File: src/rtl/genius_ctrl_gen_pkg.sv
`default_nettype none
// ============================================================================
// Module   : genius_ctrl_gen_pkg
// Purpose  : Shared types for the Genius game controller: FSM state encoding,
//            the datapath control bundle, and the per-state control decode.
// Ports    : none (package)
// Revision : 1.0 - initial release
// ============================================================================
package genius_ctrl_gen_pkg;

  typedef enum logic [2:0] {
    S_INIT       = 3'd0,
    S_SETUP      = 3'd1,
    S_PLAY_FPGA  = 3'd2,
    S_PLAY_USER  = 3'd3,
    S_CHECK      = 3'd4,
    S_NEXT_ROUND = 3'd5,
    S_LOSE       = 3'd6,
    S_RESULT     = 3'd7
  } state_t;

  // Datapath control strobes, held in registers alongside the state.
  typedef struct packed {
    logic r1;
    logic r2;
    logic e1;
    logic e2;
    logic e3;
    logic e4;
    logic sel;
  } ctrl_t;

  // Value driven while reset is asserted: only the game registers are reset.
  localparam ctrl_t C_CTRL_RESET = 7'b100_0000;

  // Control strobes for the state being entered. lose_r2 selects whether a
  // LOSE cycle resets the per-round user registers (a retry follows) or not
  // (the game is over and the user entry must stay visible).
  function automatic ctrl_t ctrl_of(input state_t s, input logic lose_r2);
    ctrl_t c;
    c = '0;
    case (s)
      S_INIT:       begin c.r1 = 1'b1; c.r2 = 1'b1; end
      S_SETUP:      c.e1 = 1'b1;
      S_PLAY_FPGA:  c.e2 = 1'b1;
      S_PLAY_USER:  c.e3 = 1'b1;
      S_NEXT_ROUND: c.r2 = 1'b1;
      S_LOSE:       c.r2 = lose_r2;
      S_RESULT:     begin c.e4 = 1'b1; c.sel = 1'b1; end
      default:      c = '0;
    endcase
    return c;
  endfunction

endpackage
`default_nettype wire

File: src/rtl/genius_idle_timer.sv
`default_nettype none
// ============================================================================
// Module   : genius_idle_timer
// Purpose  : User-inactivity timer. Counts cycles while running, restarts on
//            any key press, flags expiry on the TIMEOUT-th idle cycle.
// Ports    : clk, rst         clock / asynchronous active-high reset
//            i_clear          force count to zero
//            i_run            count this cycle
//            i_key_press      user activity; restarts the count
//            o_expired        combinational pulse: last allowed idle cycle
// Revision : 1.0 - initial release
// ============================================================================
module genius_idle_timer #(
  parameter int TW      = 26,
  parameter int TIMEOUT = 50_000_000
) (
  input  logic clk,
  input  logic rst,
  input  logic i_clear,
  input  logic i_run,
  input  logic i_key_press,
  output logic o_expired
);

  localparam logic [TW-1:0] C_LAST = TW'(TIMEOUT - 1);

  logic [TW-1:0] r_count;

  always_ff @(posedge clk or posedge rst) begin
    if (rst) begin
      r_count <= '0;
    end else if (i_clear) begin
      r_count <= '0;
    end else if (i_run) begin
      r_count <= i_key_press ? '0 : r_count + TW'(1);
    end
  end

  // A key press in the expiry cycle rescues the user.
  assign o_expired = i_run & ~i_key_press & (r_count == C_LAST);

endmodule
`default_nettype wire

File: src/rtl/genius_ctrl_gen.sv
`default_nettype none
// ============================================================================
// Module   : genius_ctrl_gen
// Purpose  : Genius (Simon) game controller. Sequences FPGA playback, user
//            entry, check and result phases; drives datapath resets/enables;
//            tracks round, lives and an internal inactivity timeout.
// Ports    : CLOCK, reset     clock / asynchronous active-high reset
//            enter            start / confirm pulse
//            end_FPGA         playback of current sequence finished
//            end_User         user entry of current sequence finished
//            key_press        user activity this cycle
//            match            user sequence equals FPGA sequence (CHECK)
//            R1, R2           reset game regs / per-round user regs
//            E1..E4           setup / FPGA counter / user entry / result enables
//            SEL              display mux (1 = result view)
//            round, lives     status (round is 0-based)
//            victory, defeat  game outcome, valid in RESULT
// Revision : 1.0 - initial release
// ============================================================================
module genius_ctrl_gen #(
  parameter int N_ROUNDS  = 16,
  parameter int RW        = 4,
  parameter int MAX_LIVES = 3,
  parameter int TIMEOUT   = 50_000_000,
  parameter int TW        = 26
) (
  input  logic          CLOCK,
  input  logic          reset,
  input  logic          enter,
  input  logic          end_FPGA,
  input  logic          end_User,
  input  logic          key_press,
  input  logic          match,
  output logic          R1,
  output logic          R2,
  output logic          E1,
  output logic          E2,
  output logic          E3,
  output logic          E4,
  output logic          SEL,
  output logic [RW-1:0] round,
  output logic [2:0]    lives,
  output logic          victory,
  output logic          defeat
);

  import genius_ctrl_gen_pkg::*;

  localparam logic [RW-1:0] C_LAST_ROUND = RW'(N_ROUNDS - 1);
  localparam logic [2:0]    C_MAX_LIVES  = 3'(MAX_LIVES);

  state_t        r_state;
  ctrl_t         r_ctrl;
  logic [RW-1:0] r_round;
  logic [2:0]    r_lives;
  logic          r_victory;
  logic          r_defeat;
  logic          w_expired;
  logic          w_in_user;
  logic          w_lose_r2;

  assign w_in_user = (r_state == S_PLAY_USER);
  // A loss resets the user registers only when a retry will follow.
  assign w_lose_r2 = (r_lives != 3'd1);

  genius_idle_timer #(
    .TW      (TW),
    .TIMEOUT (TIMEOUT)
  ) u_idle_timer (
    .clk         (CLOCK),
    .rst         (reset),
    .i_clear     (~w_in_user),
    .i_run       (w_in_user),
    .i_key_press (key_press),
    .o_expired   (w_expired)
  );

  // Control strobes are registered together with the state, decoded for the
  // state being entered, so every output is glitch-free and changes on the
  // same edge as the state. After an async reset the INIT cycle shows R1 only.
  always_ff @(posedge CLOCK or posedge reset) begin
    if (reset) begin
      r_state   <= S_INIT;
      r_ctrl    <= C_CTRL_RESET;
      r_round   <= '0;
      r_lives   <= C_MAX_LIVES;
      r_victory <= 1'b0;
      r_defeat  <= 1'b0;
    end else begin
      case (r_state)
        S_INIT: begin
          r_victory <= 1'b0;
          r_defeat  <= 1'b0;
          r_state   <= S_SETUP;
          r_ctrl    <= ctrl_of(S_SETUP, 1'b0);
        end
        S_SETUP: begin
          r_round <= '0;
          r_lives <= C_MAX_LIVES;
          if (enter) begin
            r_state <= S_PLAY_FPGA;
            r_ctrl  <= ctrl_of(S_PLAY_FPGA, 1'b0);
          end
        end
        S_PLAY_FPGA: begin
          if (end_FPGA) begin
            r_state <= S_PLAY_USER;
            r_ctrl  <= ctrl_of(S_PLAY_USER, 1'b0);
          end
        end
        S_PLAY_USER: begin
          // Finishing the entry takes priority over a simultaneous timeout.
          if (end_User) begin
            r_state <= S_CHECK;
            r_ctrl  <= ctrl_of(S_CHECK, 1'b0);
          end else if (w_expired) begin
            r_state <= S_LOSE;
            r_ctrl  <= ctrl_of(S_LOSE, w_lose_r2);
          end
        end
        S_CHECK: begin
          if (!match) begin
            r_state <= S_LOSE;
            r_ctrl  <= ctrl_of(S_LOSE, w_lose_r2);
          end else if (r_round == C_LAST_ROUND) begin
            r_victory <= 1'b1;
            r_state   <= S_RESULT;
            r_ctrl    <= ctrl_of(S_RESULT, 1'b0);
          end else begin
            r_state <= S_NEXT_ROUND;
            r_ctrl  <= ctrl_of(S_NEXT_ROUND, 1'b0);
          end
        end
        S_NEXT_ROUND: begin
          if (r_round != C_LAST_ROUND) begin
            r_round <= r_round + RW'(1);
          end
          r_state <= S_PLAY_FPGA;
          r_ctrl  <= ctrl_of(S_PLAY_FPGA, 1'b0);
        end
        S_LOSE: begin
          if (r_lives != 3'd0) begin
            r_lives <= r_lives - 3'd1;
          end
          if (r_lives <= 3'd1) begin
            r_defeat <= 1'b1;
            r_state  <= S_RESULT;
            r_ctrl   <= ctrl_of(S_RESULT, 1'b0);
          end else begin
            r_state <= S_PLAY_FPGA;
            r_ctrl  <= ctrl_of(S_PLAY_FPGA, 1'b0);
          end
        end
        S_RESULT: begin
          if (enter) begin
            r_victory <= 1'b0;
            r_defeat  <= 1'b0;
            r_state   <= S_INIT;
            r_ctrl    <= ctrl_of(S_INIT, 1'b0);
          end
        end
        default: begin
          r_state <= S_INIT;
          r_ctrl  <= ctrl_of(S_INIT, 1'b0);
        end
      endcase
    end
  end

  assign R1      = r_ctrl.r1;
  assign R2      = r_ctrl.r2;
  assign E1      = r_ctrl.e1;
  assign E2      = r_ctrl.e2;
  assign E3      = r_ctrl.e3;
  assign E4      = r_ctrl.e4;
  assign SEL     = r_ctrl.sel;
  assign round   = r_round;
  assign lives   = r_lives;
  assign victory = r_victory;
  assign defeat  = r_defeat;

endmodule
`default_nettype wire

File: config.mk
export PLATFORM = ihp-sg13g2
export DESIGN_NAME = genius_ctrl_gen
export DESIGN_NICKNAME = d
export VERILOG_FILES = /design/src/rtl/genius_ctrl_gen_pkg.sv /design/src/rtl/genius_idle_timer.sv /design/src/rtl/genius_ctrl_gen.sv
export SDC_FILE = /design/constraint.sdc
export NUM_CORES = 1
export LEC_CHECK = 0
export BUFFER_PORTS_ARGS = -buffer_cell sg13g2_buf_2
export CAP_MARGIN = 20
export CORE_UTILIZATION = 59
export DETAILED_ROUTE_END_ITERATION = 16
export GPL_TIMING_DRIVEN = 1
export HOLD_SLACK_MARGIN = 0.02
export PLACE_DENSITY = 0.86
export SYNTH_ARGS = -nofsm -noshare
export SYNTH_HDL_FRONTEND = slang
export SYNTH_SLANG_ARGS = --single-unit
File: constraint.sdc
create_clock -name CLOCK -period 1.3 [get_ports CLOCK]
set_input_delay 0.065 -clock CLOCK [delete_from_list [all_inputs] [get_ports CLOCK]]
set_output_delay 0.065 -clock CLOCK [all_outputs]
set_load 0.05 [all_outputs]
# After elaboration in Yosys (flattened, before gate mapping)
# Cells that the tools add are included.
classes:
  add_sub_neg: 3
  magnitude_cmp: 1
  n_eq_ne: 20
  n_mux: 30
  n_bitwise: 3
  reduce_logical: 11
op_table:
  columns: ["operator", "count"]
  rows:
  - ["$pmux W7 S8", 1]
  - ["$mux W26", 2]
  - ["$mux W7", 5]
  - ["$add A26 B1 Y26 const B", 1]
  - ["$eq A26 B26 Y1 const B", 1]
  - ["$pmux W3 S8", 1]
  - ["$mux W3", 7]
  - ["$ne A2 B2 Y1 const B", 8]
  - ["$eq A3 B3 Y1 const B", 4]
  - ["$mux W6", 2]
  - ["$reduce_bool A3 Y1", 3]
  - ["$mux W4", 2]
  - ["$pmux W4 S2", 1]
  - ["$reduce_and A4 Y1", 2]
  - ["$eq A3 B2 Y1 const B", 2]
  - ["$pmux W1 S3", 2]
  - ["$pmux W3 S2", 1]
  - ["$add A4 B1 Y4 const B", 1]
  - ["$eq A4 B4 Y1 const B", 1]
  - ["$mux W1", 4]
  - ["$mux W2", 2]
  - ["$ne A4 B4 Y1 const B", 1]
  - ["$reduce_and A2 Y1", 2]
  - ["$reduce_bool A2 Y1", 2]
  - ["other kinds (9)", 10]
word_totals:
  register_bits: 45
  input_bits: 7
  output_inout_bits: 16
  word_cells: 81

# Depth between registers and ports, before layout
# Gate-level depths: netlist (run 1).
depth:
  word_depth: 6
  depth_mapped: 7
  ltp_nobuf: 5

# Cells and area by module
# From an unflattened synthesis (run 1), not the netlist that was laid out.
unflattened:
  cells_unflattened: 288
  area_unflattened_um2: 4501.3
by_module_without_submodules:
  columns: ["mod", "n_inst", "cells_per_inst", "area_per_inst_um2", "seq_area_each_um2"]
  rows:
  - ["genius_idle_timer", 1, 161, 2589.1, 1273.7]
  - ["genius_ctrl_gen", 1, 127, 1912.2, 881.8]

# Least setup slack after synthesis (run 1)
# Ideal clock, no wire load.
synth_path:
  path_kind: "register to register"
  from: "register u_idle_timer.r_count[1]"
  to: "register r_ctrl, in the netlist E2"
  setup_ps: 123
  t_arrival_ps: 1071
  t_required_ps: 1177
  slack_ps: 105
  stages_incl_launch_ff: 7
  n_path_buf: 1
  period_less_slack_ps: 1195
  cell_sequence: "dfrbpq_1 and4_1 buf_1 nand3_1 or4_1 a21oi_2 mux2_1"
synth_via:
  elab_chain_cells: 4
synth_lines:
  columns: ["element", "line_no", "text"]
  rows:
  - ["start: declaration", "genius_idle_timer.sv:27", "logic [TW-1:0] r_count;"]
  - ["start signal: assignment", "genius_idle_timer.sv:35", "r_count <= i_key_press ? '0 : r_count + TW'(1);"]
  - ["$eq A26 B26 Y1", "genius_idle_timer.sv:40", "assign o_expired = i_run & ~i_key_press & (r_count == C_LAST);"]
  - ["$and A1 B1 Y1", "genius_idle_timer.sv:40", null]
  - ["$ne A3 B3 Y1 (no line)", null, null]
  - ["$reduce_and A4 Y1 (no line)", null, null]
  - ["end signal: assignment", "genius_ctrl_gen.sv:95", "r_ctrl <= ctrl_of(S_SETUP, 1'b0);"]
  - ["end signal: assignment", "genius_ctrl_gen.sv:102", "r_ctrl <= ctrl_of(S_PLAY_FPGA, 1'b0);"]
  - ["end signal: assignment", "genius_ctrl_gen.sv:108", "r_ctrl <= ctrl_of(S_PLAY_USER, 1'b0);"]
  - ["end: declaration", "genius_ctrl_gen.sv:53", "ctrl_t r_ctrl;"]
# Every way passes these cells.
# A chain may end at the register's enable or synchronous reset.

# Worst setup path after layout (run 1)
layout_path:
  from: "register u_idle_timer.r_count[0]"
  to: "register u_idle_timer.r_count[17]"
layout_via:
  elab_chain_cells: 3
layout_lines:
  columns: ["element", "line_no", "text"]
  rows:
  - ["$add A26 B1 Y26", "genius_idle_timer.sv:35", null]
  - ["$mux W26", "genius_idle_timer.sv:35", null]
  - ["$mux W26", "genius_idle_timer.sv:32", "end else if (i_clear) begin"]
# Every way passes these cells.

==> results.cfg, run 1 <==
[sta]
finalCriticalPeriod_ns = 1.22
relSlewSlack_pct = 88.0
fmax_mhz = 818
hold_viol = 0
setup-violations-final = 0
drv_fanout = 0
worst_slew_pin_slew_ns = 0.301
fin_crit_sh_pct = 94.1
rsz0062_at_grt = yes
slew_viol_final = 0
fin_ws_ns = 0.0773
worst_clock_skew_ns = 0.00740

[clock_network]
clock_sinks = 44
path_clk_slew_ns = 0.05
cts_tree = built
clockBufferDepth = 2
htree_levels = 3
cts-hold-fix-buffers = 0
clockRootBuffer = buf_4
numCtsBuffers = 9
clock_latency_ns = 0.23

[detailed_routing]
dr.pass1.iters = 4
ant_nets = 0
drtIter0Drc = 122
drc = 0
num_vias = 1935
routed_via_density = 6.24
wl_mm = 6.78
post_drt_wl_per_cell_um = 21.9

[logic_synthesis]
synth_cell_type_count = 30
ys_seq_area_share_pct = 50.9
synth_area_leader_cell = dfrbpq_1
syn_area_per_cell_um2 = 16.5
syn_inst = 256
synth_fp_nets = 263
synth_seq_cells = 44
yosysWarnings = 1
netlist.area_leader.share_pct = 50.9
synth.area.top_cells = dfrbpq_1 (51%), nor2_1 (6.0%), xnor2_1 (5.5%)
yosys_most_used_dff = dfrbpq_1
syn_area_um2 = 4240

[pwr]
irDropWorstVdd_mv = 8.39
power_switching_uw = 985
power.leakage_uw = 0.167
seqPwrFrac_pct = 59.9
p_comb_share_pct = 24.5
switching_share_pct = 27.4
power_frac_clock_pct = 15.6
p_per_area_nw_per_um2 = 767
p_total_uw = 3600
p_int_uw = 2610

[floorplanning]
rows = 22
die_h_um = 120
io_pins = 23
coreArea_um2 = 7030
tap_cells = 0
die_width_um = 120
initial_core_util_pct = 60.3
dieArea_um2 = 14300

[worst_setup_path]
path_max_fanout = 6
required_ns = 1.40
crit_arrival_ns = 1.33
cp-end-kind = register
crit_type = register to register
setup.worst_path.start_class = register

[layout]
fillers = 340
final_nets = 315
syn2layout_area_growth_pct = 10.7
layout_common_cells = dfrbpq_1 (43), nor2_1 (35), buf_1 (29), buf_2 (24), inv_1 (21)
regArea_um2 = 2160
final_common_cell = dfrbpq_1
multi_input_area_um2 = 1860
layout-drive-gt1-share_pct = 11.6
antenna_cells = 0

[global_routing]
grt_antenna_before_repair = 0
grt_max_degree = 9
grt_pass1_vias = 2001
grt_pass1_wl_mm = 11.2
grt-ovfl-total = 0
grt_usage_pct = 7.06

[worst_hold_path]
holdCritPathClass = input port to register

[placement]
post-place-ws_ns = 0.0410
portBuffers = 22
dpl.hpwl_mm = 5.16
gp_congestion = 0.486

[job]
drv_cap = 0

[run_status]
status = finished clean
[logic make-up after synthesis]
family | Yosys count | synth area share [%]
simple gates | 121 | 25.9
flops | 44 | 50.9
compound gates | 34 | 8.22
buf+inv | 29 | 5.18
xor+xnor | 25 | 8.57
mux | 3 | 1.28
[through the flow]
step / TNS [ns] / util [%] / hold slack, ns / std cells / instance area, µm²
2_1_floorplan: 0 / - / 0.174 / 256 / 4240
3_3_place_gp: 0 / 64.3 / 0.273 / 294 / 4510
3_5_place_dp: 0 / 64.3 / 0.278 / 294 / 4510
4_1_cts: 0 / 66.4 / 0.0320 / 307 / 4670
5_1_grt: -0.142 / 66.8 / 0.0234 / 310 / 4690
6_report: 0 / 66.8 / 0.0435 / 310 / 4690
[state kept, by name, indices dropped and copies added, names as in the netlist]
| name | flops |
|---|---|
| u_idle_timer.r_count | 26 |
| round | 4 |
| lives | 3 |
| r_state | 3 |
| E1 | 1 |
| E2 | 1 |
| E3 | 1 |
| E4 | 1 |
| R1 | 1 |
| R2 | 1 |
| defeat | 1 |
| victory | 1 |
[critical path: stages (launching register included)]
cell	delay, ns
dfrbpq_1	0.24
nand4_1	0.17
nor4_1	0.21
buf_2	0.14
nand4_1	0.14
xnor2_1	0.09
nor2b_1	0.10
[per-layer routing]
metal   up-vias  wire length, µm  global-route usage (%)
Metal5        -                0                       0
Metal4        0              305                   0.233
Metal3       60             3090                    11.6
Metal2      855             3380                    17.1
Metal1     1020                -                       -
[final timing paths]
kind | from | endpoint | slack, ns | depth (start not counted)
worst max-delay path | u_idle_timer.r_count[0] | u_idle_timer.r_count[17] | 0.08 | 6
worst min-delay path | end_FPGA | r_state[0] | 0.04 | 3
worst max register to register | u_idle_timer.r_count[0] | u_idle_timer.r_count[17] | 0.08 | 6
worst min register to register | round[2] | round[2] | 0.31 | 2
max in group asynchronous | reset | u_idle_timer.r_count[17] | 0.75 | 4
min in group asynchronous | reset | r_state[0] | 0.10 | 2
[cell usage after synthesis (2+ instances only)]
library cell,n
dfrbpq_1,44
nor2_1,35
nand2_1,19
inv_1,17
xnor2_1,16
o21ai_1,13
nand3_1,12
nand4_1,11
a21oi_1,9
buf_1,9
nor3_1,9
nor4_1,9
xor2_1,9
a22oi_1,5
and2_1,5
a21o_1,4
and3_1,4
and4_1,4
nor2b_1,4
mux2_1,3
a221oi_1,2
buf_8,2
nand3b_1,2
or2_1,2
or4_1,2
[what timing repair did]
item	4_1_cts	5_1_grt
setup buffers	0	3
endpoints found under the setup margin	0	8
gates resized for setup	0	2
[final cells by class]
type	count	area share [%]
flip-flops and latches	44	46.0
repair buffers	53	9.13
clock inverters	4	0.464
multi-input cells	183	39.7
inverters	17	1.97
clock buffers	9	2.78
[power groups by stage]
stage                     sequential [µW]  combinational (µW)  clock [µW]
after floorplan                      2270                 595           0
after global placement               2170                 877           0
after detailed placement             2180                 881           0
after CTS                            2150                 884         577
after global routing                 2170                 968         625
final                                2150                 882         560
No activity file was read; power rests on OpenSTA's default activity.
==> run 2: changes to the inputs <==
--- a/config.mk
+++ b/config.mk
@@ -7,11 +7,13 @@
 export LEC_CHECK = 0
 export BUFFER_PORTS_ARGS = -buffer_cell sg13g2_buf_2
 export CAP_MARGIN = 20
-export CORE_UTILIZATION = 59
+export CELL_PAD_IN_SITES_DETAIL_PLACEMENT = 1
+export CELL_PAD_IN_SITES_GLOBAL_PLACEMENT = 1
+export CORE_UTILIZATION = 47
 export DETAILED_ROUTE_END_ITERATION = 16
 export GPL_TIMING_DRIVEN = 1
 export HOLD_SLACK_MARGIN = 0.02
-export PLACE_DENSITY = 0.86
+export PLACE_DENSITY = 0.85
 export SYNTH_ARGS = -nofsm -noshare
 export SYNTH_HDL_FRONTEND = slang
 export SYNTH_SLANG_ARGS = --single-unit
==> run 2 against run 1 <==
Net effect: critical path depth is 1 higher; largest cell class unchanged; clock power up 2%; setup slack lost 0.016 ns; count of clock-buffer cells in the layout unchanged; largest power group unchanged; critical endpoint unchanged; register-to-register slack lost 0.02 ns; sequential share of layout area decreased by 1.3 points; flip-flop and latch count is the same; combinational power grew 5.6%; highest routed layer unchanged; non-clock buffer count increased by 10; fmax down 1.3%; worst hold slack improved by 0.0026 ns.
==> results.cfg, run 2 (synthesis results as in run 1) <==
[layout]
layout_common_cells = dfrbpq_1 (44), buf_1 (37), nor2_1 (35), buf_2 (25), inv_1 (21)
syn2layout_area_growth_pct = 14.0
largest_reg_flops = 26
fillers = 576
final_nets = 325
fin_area_um2 = 4830
final_common_cell = dfrbpq_1
layout-drive-gt1-share_pct = 13.1
largest_register = u_idle_timer.r_count
antenna_cells = 0

[clock_network]
clockBufferDepth = 2
clock_sinks = 44
clockRootBuffer = buf_4
path_clk_slew_ns = 0.04
clock_latency_ns = 0.23
numCtsBuffers = 9
htree_levels = 3
cts_tree = built

[sta]
worst_clock_skew_ns = 0.00666
hold_ws_ns = 0.0461
fin_ws_ns = 0.0613
slew_viol_final = 0
fin_crit_sh_pct = 95.3
fmax_mhz = 807
finalCriticalPeriod_ns = 1.24
drv_fanout = 0
setup-violations-final = 0
relSlewSlack_pct = 88.7
hold_viol = 0
worst_slew_pin_slew_ns = 0.284

[worst_hold_path]
holdCritPathClass = input port to register
worstHoldPathCells = 3
holdCritStartpoint = end_FPGA
worstHoldEndpoint = E3

[global_routing]
grt_pass1_vias = 2131
grt_usage_pct = 6.68
grt-ovfl-total = 0
grt_max_degree = 9
grt_pass1_wl_mm = 12.9
grt_antenna_before_repair = 0

[worst_setup_path]
rrSetupSlack_ns = 0.06
cp-end-kind = register
reg2reg_to = u_idle_timer.r_count[17]
setup.worst_path.start_class = register
crit_arrival_ns = 1.34
path_max_fanout = 6
r2r_cells = 7
crit_type = register to register
r2r_start = u_idle_timer.r_count[7]
required_ns = 1.41

[detailed_routing]
drtIter0Drc = 105
wl_mm = 8.11
drc = 0
post_drt_wl_per_cell_um = 25.3
routed_via_density = 6.23
ant_nets = 0
dr.pass1.iters = 4
num_vias = 1993

[placement]
portBuffers = 22
postPlaceCellArea_um2 = 4590
gp_congestion = 0.474
post-place-ws_ns = 0.0476
dpl.hpwl_mm = 5.88

[pwr]
p_per_area_nw_per_um2 = 759
irDropWorstVdd_mv = 4.28
power.leakage_uw = 0.221

[floorplanning]
dieArea_um2 = 16900
io_pins = 23
die_width_um = 130
initial_core_util_pct = 49.4
coreArea_um2 = 8580
tap_cells = 0
rows = 24
die_h_um = 130

[job]
drv_cap = 0

[run_status]
status = finished clean
## run 2: cell types whose count changed in the layout (fill, tap and decap cells not counted)
cell      before  now
buf_1         29   37
nor4_1         9    5
nor4_2         0    4
buf_2         24   25
buf_8          0    1
dfrbpq_1      43   44
dfrbpq_2       1    0
nand2_1       19   18
nand2_2        1    2
## run 2: what timing repair did
| item | in CTS | in global routing |
|---|---|---|
| hold buffers | 0 | 0 |
| setup buffers | 0 | 5 |
| setup endpoints to repair | 0 | 13 |
| resized for setup | 0 | 6 |
## run 2: area by class of cell
class	instances	area (µm²)	share of cell area (%)
clock buffer	9	131	2.71
multi-input combinational	183	1910	39.5
sequential	44	2160	44.6
clock inverter	4	21.8	0.451
inverter	17	92.5	1.92
timing repair buffer	63	519	10.7
## run 2: metal layers
layer	routed length (µm)	GRT usage, %
Metal5	0	0
Metal4	155	0
Metal3	3420	10.0
Metal2	4530	17.7
## run 2: per-stage QoR
| stage | setup TNS (ns) | std cells | utilization, % | total power [µW] |
|---|---|---|---|---|
| 5_1_grt | -0.0555 | 320 | 56.3 | 3840 |
| 6_report | 0 | 320 | 56.3 | 3660 |
| 2_1_floorplan | 0 | 256 | - | 2870 |
| 3_5_place_dp | 0 | 302 | 53.5 | 3120 |
| 4_1_cts | 0 | 315 | 55.2 | 3690 |
| 3_3_place_gp | 0 | 302 | 53.5 | 3080 |
## run 2: worst max path at each step
stage                                  start                  endpoint  slack, ns  cells after the start
floorplan            u_idle_timer.r_count[1]                        E2       0.11                      6
global placement     u_idle_timer.r_count[2]  u_idle_timer.r_count[22]        0.1                      5
detailed placement  u_idle_timer.r_count[22]                        E2       0.05                      5
CTS                 u_idle_timer.r_count[22]                        R2       0.03                      5
global route         u_idle_timer.r_count[7]  u_idle_timer.r_count[17]      -0.03                      7
finish               u_idle_timer.r_count[7]  u_idle_timer.r_count[17]       0.06                      7
## run 2: critical path, cell delays in order, from the launching register on
cell	delay, ns
dfrbpq_1	0.24
nand3_1	0.17
buf_1	0.12
nor4_2	0.10
buf_2	0.13
nand4_1	0.16
xnor2_1	0.10
nor2b_1	0.10
## run 2: report_power, final
part	internal [µW]	total, µW	switching [µW]
clock network	264	571	307
registers	2050	2160	114
logic	310	931	621
